**src/rtl/s2p_pkg.sv**
```systemverilog
// Shared types for the serial-to-parallel deserializer.
package s2p_pkg;

    typedef enum logic {FILL, STALL} s2p_state_t;

endpackage

```
**src/rtl/shift_register.sv**
```systemverilog
// WIDTH-bit shift register with parallel load; shift direction set by SHIFT_RIGHT.
module shift_register #(
    parameter int WIDTH       = 5,
    parameter int SHIFT_RIGHT = 0
) (
    input  logic             clk,
    input  logic             rst,
    input  logic             load,
    input  logic [WIDTH-1:0] load_data,
    input  logic             shift,
    input  logic             shift_in,
    output logic [WIDTH-1:0] data_out
);

    logic [WIDTH-1:0] data_q;

    always_ff @(posedge clk) begin
        if (rst) begin
            data_q <= '0;
        end else if (load) begin
            data_q <= load_data;
        end else if (shift) begin
            if (SHIFT_RIGHT != 0) data_q <= {shift_in, data_q[WIDTH-1:1]};
            else                  data_q <= {data_q[WIDTH-2:0], shift_in};
        end
    end

    assign data_out = data_q;

endmodule

```
**src/rtl/serial_to_parallel.sv**
```systemverilog
// Deserializer: assembles serial bits into WIDTH-bit words on a valid/ready output,
// buffering one held output word plus one completed word in the assembly register.
module serial_to_parallel
    import s2p_pkg::*;
#(
    parameter int WIDTH       = 5,
    parameter int SHIFT_RIGHT = 0,
    localparam int CNT_W      = $clog2(WIDTH)
) (
    input  logic             clk,
    input  logic             rst,
    input  logic             clear,
    input  logic             in_bit,
    input  logic             in_valid,
    output logic             in_ready,
    output logic [WIDTH-1:0] out_data,
    output logic             out_valid,
    input  logic             out_ready,
    output logic [CNT_W-1:0] bit_count
);

    s2p_state_t       state_q;
    logic [CNT_W-1:0] bit_count_q;
    logic [WIDTH-1:0] out_data_q;
    logic             out_valid_q;
    logic [WIDTH-1:0] asm_q;
    logic [WIDTH-1:0] word_d;
    logic             acc;
    logic             drn;
    logic             last_bit;

    assign in_ready = (state_q == FILL);
    // clear outranks acc, so the assembly register must not see the bit either
    assign acc      = in_valid && in_ready && !clear;
    assign drn      = out_valid_q && out_ready;
    assign last_bit = (bit_count_q == CNT_W'(WIDTH - 1));

    // Word as it will look once the current bit has been shifted in
    assign word_d = (SHIFT_RIGHT != 0) ? {in_bit, asm_q[WIDTH-1:1]}
                                       : {asm_q[WIDTH-2:0], in_bit};

    shift_register #(
        .WIDTH      (WIDTH),
        .SHIFT_RIGHT(SHIFT_RIGHT)
    ) u_asm (
        .clk      (clk),
        .rst      (rst),
        .load     (1'b0),
        .load_data('0),
        .shift    (acc),
        .shift_in (in_bit),
        .data_out (asm_q)
    );

    always_ff @(posedge clk) begin
        if (rst) begin
            state_q     <= FILL;
            bit_count_q <= '0;
            out_data_q  <= '0;
            out_valid_q <= 1'b0;
        end else begin
            if (drn) out_valid_q <= 1'b0;
            if (clear) begin
                state_q     <= FILL;
                bit_count_q <= '0;
            end else begin
                case (state_q)
                    FILL: begin
                        if (acc) begin
                            if (!last_bit) begin
                                bit_count_q <= bit_count_q + CNT_W'(1);
                            end else if (!out_valid_q || out_ready) begin
                                out_data_q  <= word_d;
                                out_valid_q <= 1'b1;
                                bit_count_q <= '0;
                            end else begin
                                state_q <= STALL;
                            end
                        end
                    end
                    STALL: begin
                        if (drn) begin
                            out_data_q  <= asm_q;
                            out_valid_q <= 1'b1;
                            bit_count_q <= '0;
                            state_q     <= FILL;
                        end
                    end
                    default: state_q <= FILL;
                endcase
            end
        end
    end

    assign out_data  = out_data_q;
    assign out_valid = out_valid_q;
    assign bit_count = bit_count_q;

endmodule

```
**config.mk**
```make
export PLATFORM = ihp-sg13g2
export DESIGN_NAME = serial_to_parallel
export DESIGN_NICKNAME = d
export VERILOG_FILES = /design/src/rtl/s2p_pkg.sv /design/src/rtl/shift_register.sv /design/src/rtl/serial_to_parallel.sv
export SDC_FILE = /design/constraint.sdc
export NUM_CORES = 1
export LEC_CHECK = 0
export BUFFER_PORTS_ARGS = -buffer_cell sg13g2_buf_2
export CORE_AREA = 18 18 81 84
export CTS_BUF_LIST = sg13g2_buf_8 sg13g2_buf_16
export CTS_CLUSTER_DIAMETER = 120
export DETAILED_ROUTE_END_ITERATION = 12
export DIE_AREA = 0 0 99 102
export GPL_TIMING_DRIVEN = 1
export PLACE_DENSITY = 0.71
export SETUP_SLACK_MARGIN = 0.02
export SLEW_MARGIN = 20
export SYNTH_ARGS = -nofsm -noshare
export SYNTH_HDL_FRONTEND = slang
export SYNTH_SLANG_ARGS = --single-unit
```
**constraint.sdc**
```tcl
create_clock -name clk -period 0.8 [get_ports clk]
set_input_delay 0.08 -clock clk [delete_from_list [all_inputs] [get_ports clk]]
set_output_delay 0.08 -clock clk [all_outputs]
set_load 0.02 [all_outputs]
```
* Yosys cells after proc, flatten, opt, wreduce, memory -nomap -nowiden
Index checks and enable logic that the tools add are counted.
Cells by class: equality and inequality tests 6, muxes and demuxes 22, reduce and logical (&&, ||, !) cells 9, $add $sub $neg 1, bitwise gates (word level) 2
Operator list (number):
- 5-bit 2-to-1 mux | 4
- 3-bit 2-to-1 mux | 4
- 1-bit 2-to-1 mux | 10
- 5-bit one-hot mux with 2 select lines | 1
- 2-bit by 1-bit inequality test with 1-bit output (second input constant) | 4
- 3-bit one-hot mux with 2 select lines | 1
- 5-bit AND reduction | 1
- 1-bit one-hot mux with 2 select lines | 2
- 3-bit by 1-bit adder with 3-bit output (second input constant) | 1
- 3-bit equality test (second input constant) | 1
- 1-bit logical AND | 3
- 3-bit by 2-bit inequality test with 1-bit output (second input constant) | 1
- 3-bit AND reduction | 1
- 1-bit zero test | 2
- 1-bit NOT | 2
- 2-bit OR reduction | 1
- 1-bit logical OR | 1
Storage, ports and cells: bits in registers 15, word-level logic and storage cells 45, output and inout port bits 10

* Depth between registers and ports, before layout
Gate-level depths: netlist of run 1.
word-level depth 7, depth in mapped cells 5, depth with buffers taken out 4

* Cells and area by module
From an unflattened synthesis of run 1, not the netlist that was laid out.
Second synthesis, totals: cell total of the unflattened synthesis 98, area, all modules 1596.6 um^2
By module, submodules not included:
- serial_to_parallel | area each 1112.2 um^2, cells an instance 71, instances 1
- shift_register | area each 484.4 um^2, cells an instance 27, instances 1

* Worst setup path before layout of run 1
Ideal clock, no wire load.
kind reg2reg, from register bit_count_q[2] (netlist: bit_count[2]), to register out_data_q[0] (netlist: out_data[0]), arrival time 717 ps, setup slack -46 ps, stages on the path, launching flop included 5, cells stage by stage dfrbpq_1 -> nor2b_2 -> a21o_1 -> a21oi_1 -> nor3_1
Between the ends: longest elaborated chain between the ends 3
RTL lines:
- start, declared | RTL line serial_to_parallel.sv:23 | logic [CNT_W-1:0] bit_count_q;
- start signal, assigned | RTL line serial_to_parallel.sv:71 | bit_count_q <= bit_count_q + CNT_W'(1);
- 3-bit equality test | RTL line serial_to_parallel.sv:36 | assign last_bit = (bit_count_q == CNT_W'(WIDTH - 1));
- 2-bit by 1-bit inequality test with 1-bit output (no source line)
- 5-bit AND reduction (no source line)
- end signal, assigned | RTL line serial_to_parallel.sv:73 | out_data_q <= word_d;
- end signal, assigned | RTL line serial_to_parallel.sv:83 | out_data_q <= asm_q;
- end, declared | RTL line serial_to_parallel.sv:24 | logic [WIDTH-1:0] out_data_q;
Every way passes these cells. A chain may end at the register's enable or synchronous reset.

* Final worst setup path of run 1
from register state_q, to register out_data_q[0] (netlist: out_data[0])
Between the ends: longest elaborated chain between the ends 5
RTL lines:
- start, declared | RTL line serial_to_parallel.sv:22 | s2p_state_t state_q;
- start signal, assigned | RTL line serial_to_parallel.sv:57 | state_q <= FILL;
- start signal, assigned | RTL line serial_to_parallel.sv:64 | state_q <= FILL;
- start signal, assigned | RTL line serial_to_parallel.sv:77 | state_q <= STALL;
- 1-bit NOT
- 1-bit logical AND (2 in a row) | RTL line serial_to_parallel.sv:34 | assign acc = in_valid && in_ready && !clear;
- 2-bit by 1-bit inequality test with 1-bit output (no source line)
- 5-bit AND reduction (no source line)
Several ways; a longest one is shown, not always the timed one.

==> metrics.csv, run 1 <==
stage;metric;value;unit
run_status;status;complete, but fails checks;
run_status;failing checks;setup timing;
timing;Worst-Margin Slew;198;ps
timing;final period utilization;101;%
timing;RSZ-0062 raised after global routing;true;
cells_and_area;non-filler cells, final;133;
worst_setup_path;worst r2r dst;out_data[0];
cts;clock sinks;15;
die;die width;99;um
global_routing;largest net degree at the start of global routing;9;
global_routing;grt total ovfl;0;
global_routing;overall routing resource usage;4.16;%
flow_run;maxcap violations;0;
cts;CTS tree;built;
min_path;Hold Path Cell Cnt;2;
die;die height;102;um
detailed_routing;DRC errors left;0;
worst_setup_path;crit end category;flip-flop;
worst_setup_path;critical path arrival;820;ps
detailed_routing;drt pass-1 iters;3;
die;Row Count;17;
global_routing;first-pass GRT wire length;4.40;mm
die;core box area;4010;sq um
timing;FMAX;1230;MHz
logic_synthesis;syn_area_per_cell;18.0;sq um
timing;Final Hold Vio Count;0;
worst_setup_path;startpoint types;flip-flop;
detailed_routing;DR WL/cell;20.2;um
placement;IO Port Bufs;15;
placement;placed cell area;1850;sq um
timing;max-fanout violation count;0;
cells_and_area;Final nets;139;
logic_synthesis;synthesized area;1530;sq um
logic_synthesis;synth warn;1;
timing;skew final;2.27;ps
die;Initial Utilization;38.2;%
cells_and_area;layout cell share with drive strength beyond 1;42.1;%
logic_synthesis;Post-Synthesis Cells;85;
cts;Clock Path Buffers;2;
cells_and_area;number of diodes;0;
timing;worst hold slack;93.9;ps
power;LEAKAGE;132;nW
global_routing;vias in the first global route;754;
power;total chip power;1.81;mW
cells_and_area;post-route cell area;2100;sq um
logic_synthesis;leading area contributor after synthesis;dfrbpq_1;
logic_synthesis;synth unique cells;24;
cts;# hold bufs at CTS;0;
cts;CTS clk-pin slew, worst paths;20;ps
min_path;worst hold endpoint;out_valid;
global_routing;initial antenna violation count;0;
timing;Tmin final;810;ps
detailed_routing;post-route ant nets;0;
placement;Post-Place Cells;125;
logic_synthesis;top cell type's share of synthesized area;48.0;%
cts;latest clock arrival within the worst-skew pair;140;ps
cts;H-tree depth;2;
placement;DP HPWL;1.97;mm
die;tapcell count;0;
die;Die ar.;10100;sq um
timing;Max Transition Viols Final;0;
worst_setup_path;reg2reg path depth;4;
cells_and_area;Core Util, Final;52.4;%
placement;GPL Wtd Cong;0.439;
detailed_routing;vias per inst;5.11;
detailed_routing;Starting DRT DRC Count;31;
timing;Slew headroom;92.1;%
worst_setup_path;R2R setup slack;-10;ps
cells_and_area;commonest non-fill, non-tap cell in the layout;buf_2;
cts;Num CTS Buffers;5;
cells_and_area;filler instances;229;
worst_setup_path;crit path max fanout;7;
cells_and_area;commonest non-fill, non-tap cells in the layout;buf_2 (19), tiehi (15), mux2_1 (10), dfrbpq_1 (10);
logic_synthesis;#FFs+latches synth;15;
logic_synthesis;ranking of synthesized cells by area;dfrbpq_1 (48%), mux2_1 (12%), nor3_1 (5.9%), a21oi_1 (5.3%), buf_8 (3.1%);
worst_setup_path;Crit Path Class;flip-flop to flip-flop;
cells_and_area;Area growth, synth to finish;37.1;%
min_path;min-delay src;rst;
cts;Clk Tree Root Cell;buf_8;
die;# IOs;16;
worst_setup_path;CP required;810;ps
power;P per Cell Area;861;nW/um^2
timing;final setup vio count;4;
worst_setup_path;RR Startpoint;state_q;
min_path;hold crit path type;input port to flip-flop;
detailed_routing;Vias;680;
logic_synthesis;register area share after synthesis;48.0;%
timing;worst setup margin;-10.4;ps
detailed_routing;final wirelength;2.68;mm
power;peak supply drop;10.7;mV
## per-layer routing
layer   wire (um)  GRT usage (%)  share of wire (%)
Metal2       1640           11.1                 61
Metal3       1020           6.02                 38
Metal4         23              0               0.86
Metal5          0              0                  0
## stage by stage
stage | setup slack [ps] | setup TNS [ps]
3_5_place_dp | -41.8 | -139
3_3_place_gp | -17.3 | -57.0
2_1_floorplan | 9.74 | 0
6_report | -10.4 | -20.7
4_1_cts | 0.344 | 0
5_1_grt | -62.7 | -429
## final cells by class
type                            instances  area, sq um  area share [%]
Clock buffer                            5          118            5.62
Inverter                                3         16.3           0.778
Sequential cell                        15          744            35.4
Tie cell                               15          109            5.19
Multi-Input combinational cell         63          826            39.3
Timing Repair Buffer                   30          276            13.1
Clock inverter                          2         10.9           0.519
## sequential cells by signal, summed over array words and instances, names as in the netlist
signal,flops
bit_count,3
out_data,5
out_valid,1
state_q,1
u_asm.data_out,5
## critical path, stage by stage (launching register included)
cell and delay [ps]:
dfrbpq_2 210, buf_4 130, mux2_1 180, nor3_2 110, nor3_2 60
## power by group
group          total (mW)  switching [mW]  internal (mW)
registers            1.03         0.00378           1.02
clock network       0.693           0.227          0.466
logic              0.0853          0.0463         0.0390
## worst max-delay path by stage
stage | slack [ps] | start | to
6_report | -10 | state_q | out_data[0]
5_1_grt | -60 | bit_count[2] | out_data[4]
3_5_place_dp | -40 | state_q | out_data[2]
3_3_place_gp | -20 | state_q | out_data[3]
2_1_floorplan | 10 | bit_count[2] | out_data[0]
4_1_cts | 0.3 | bit_count[1] | bit_count[2]
## cells by family after synthesis
family                 Yosys count  synth area share (%)
AO/OA/AOI/OAI                   18                  12.4
XOR/XNOR                         1                 0.948
buffers and inverters            6                  5.09
flip-flops                      15                  48.0
multiplexers                    11                  13.2
other                            1                 0.474
AND/OR/NAND/NOR                 33                  19.9
## timing repair
| item | 4_1_cts | 5_1_grt |
|---|---|---|
| setup endpoints to repair | 10 | 10 |
| setup buffers | 0 | 1 |
| resized for setup | 13 | 10 |
| pin swaps | 16 | 9 |
## synth_stat cells (all sizes together)
cell         instances
dfrbpq              15
mux2                11
a21oi               10
nor3                10
nor2b                7
nor2                 5
a21o                 3
inv                  3
nand2                3
nand3                3
o21ai                3
a221oi               2
buf                  2
nand2b               2
nor4                 2
dlygate4sd2          1
or2                  1
tiehi                1
xor2                 1
No activity file was read; power rests on OpenSTA's default activity.
==> inputs of run 2 (changes only) <==
Settings changed: GPL_TIMING_DRIVEN 1 to 0, SETUP_SLACK_MARGIN 0.02 to 0.15.
==> run 2 against run 1 <==
- the run still ends with setup timing unresolved
- via count grew 26%
- clock-buffer cell count is the same
- register-to-register slack lost 90 ps
- first-iteration DRC count grew 110%
- clock power shrank 2%
- worst setup slack lost 90 ps
- largest cell class unchanged
- critical endpoint is now out_valid
- cell count grew 11%
==> metrics.csv, run 2 (synthesis gave the netlist of run 1 again) <==
stage;metric;value;unit
min_path;Hold Path Cell Cnt;2;
power;peak supply drop;2.57;mV
detailed_routing;drt pass-1 iters;4;
cells_and_area;layout cell share with drive strength beyond 1;43.2;%
worst_setup_path;worst r2r dst;out_valid;
worst_setup_path;crit path cell chain;buf_8, buf_16, buf_16, buf_4, nand2_1, a21o_1, a21oi_1;
die;Die ar.;10100;sq um
die;tapcell count;0;
die;die height;102;um
global_routing;largest net degree at the start of global routing;9;
cells_and_area;commonest non-fill, non-tap cells in the layout;buf_2 (21), tiehi (15), buf_1 (15);
min_path;min-delay src;rst;
worst_setup_path;CP most frequent cell;buf_16;
global_routing;grt total ovfl;0;
worst_setup_path;CP required;810;ps
timing;final period utilization;112;%
detailed_routing;final wirelength;3.38;mm
cts;Num CTS Buffers;5;
die;core box area;4010;sq um
power;P per Cell Area;765;nW/um^2
placement;DP HPWL;2.00;mm
timing;RSZ-0062 raised after global routing;true;
timing;Slew headroom;93.1;%
worst_setup_path;crit end category;flip-flop;
worst_setup_path;critical path arrival;910;ps
worst_setup_path;R2R setup slack;-100;ps
worst_setup_path;Crit Path Class;flip-flop to flip-flop;
worst_setup_path;RR Startpoint;state_q;
cts;Clock Path Buffers;2;
global_routing;first-pass GRT wire length;4.89;mm
timing;final setup TNS;-860;ps
worst_setup_path;Buffers & Inverters on Critical Path;4;
worst_setup_path;crit path max fanout;6;
worst_setup_path;crit-path max cell delay;180;ps
power;LEAKAGE;121;nW
min_path;hold crit path type;input port to flip-flop;
worst_setup_path;delay-heaviest family, CP;buffers and inverters;
detailed_routing;post-route ant nets;0;
placement;Post-Place Cells;117;
timing;worst setup margin;-100;ps
placement;GPL Wtd Cong;0.439;
run_status;failing checks;setup timing;
die;Row Count;17;
timing;Tmin final;900;ps
cts;Clk Tree Root Cell;buf_8;
worst_setup_path;reg2reg path depth;7;
detailed_routing;DRC errors left;0;
cts;latest clock arrival within the worst-skew pair;140;ps
worst_setup_path;Slowest-stage cell, CP;dfrbpq_1;
die;# IOs;16;
cells_and_area;Area growth, synth to finish;55.6;%
worst_setup_path;startpoint types;flip-flop;
cts;CTS tree;built;
cells_and_area;Final nets;154;
run_status;status;complete, but fails checks;
cts;H-tree depth;2;
die;die width;99;um
global_routing;vias in the first global route;763;
global_routing;initial antenna violation count;0;
timing;FMAX;1110;MHz
detailed_routing;Vias;860;
flow_run;maxcap violations;0;
cts;CTS clk-pin slew, worst paths;20;ps
cells_and_area;commonest non-fill, non-tap cell in the layout;buf_2;
cells_and_area;non-filler cells, final;148;
placement;placed cell area;1810;sq um
die;Initial Utilization;38.2;%
power;total chip power;1.82;mW
timing;max-fanout violation count;0;
detailed_routing;vias per inst;5.81;
detailed_routing;Starting DRT DRC Count;65;
cells_and_area;number of diodes;0;
placement;IO Port Bufs;15;
min_path;worst hold endpoint;out_data[2];
cts;clock sinks;15;
timing;Final Hold Vio Count;0;
timing;Max Transition Viols Final;0;
timing;Worst-Margin Slew;173;ps
cells_and_area;post-route cell area;2380;sq um
cts;# hold bufs at CTS;0;
detailed_routing;DR WL/cell;22.8;um
global_routing;overall routing resource usage;4.70;%
timing;final setup vio count;14;
timing;skew final;1.23;ps
run 2: per-stage QoR:
stage / hold WS [ps] / setup slack, ps / utilization [%]
2_1_floorplan: 139 / 11.4 / -
3_3_place_gp: 218 / -61.3 / 44.7
3_5_place_dp: 220 / -208 / 45.2
4_1_cts: 75.6 / -101 / 56.6
5_1_grt: 75.5 / -149 / 59.4
6_report: 78.6 / -100 / 59.4
run 2: area by class of cell:
type                            count  area (sq um)
Buffer                              3          83.5
Clock buffer                        5           118
Clock inverter                      2          10.9
Fill cell                         208          1630
Inverter                            3          18.1
Multi-Input combinational cell     63           826
Sequential cell                    15           742
Tie cell                           15           109
Timing Repair Buffer               42           475
run 2: worst max-delay path by stage:
stage | endpoint | slack (ps) | from | cells past startpoint
after CTS | bit_count[2] | -100 | state_q | 6
after global placement | u_asm.data_out[2] | -60 | clear | 5
after floorplan | out_data[0] | 10 | state_q | 5
after detailed placement | out_data[0] | -210 | state_q | 6
final | out_valid | -100 | state_q | 7
after global routing | out_valid | -150 | state_q | 7
run 2: repair_timing:
item	CTS	global route
gates cloned	0	0
pin swaps	21	13
resized for setup	25	7
setup endpoints to repair	16	16
setup buffers	15	9
run 2: per-layer routing:
| layer | routed length, um | vias up | track usage, % |
|---|---|---|---|
| Metal5 | 0 | - | 0 |
| Metal3 | 1160 | 36 | 5.91 |
| Metal4 | 171 | 0 | 0 |
| Metal2 | 2050 | 394 | 13.7 |
| Metal1 | - | 430 | - |
run 2: power breakdown:
group          internal [mW]  switching (mW)
clock                  0.466           0.216
combinational         0.0576          0.0545
sequential              1.02         0.00343
total                   1.55           0.274
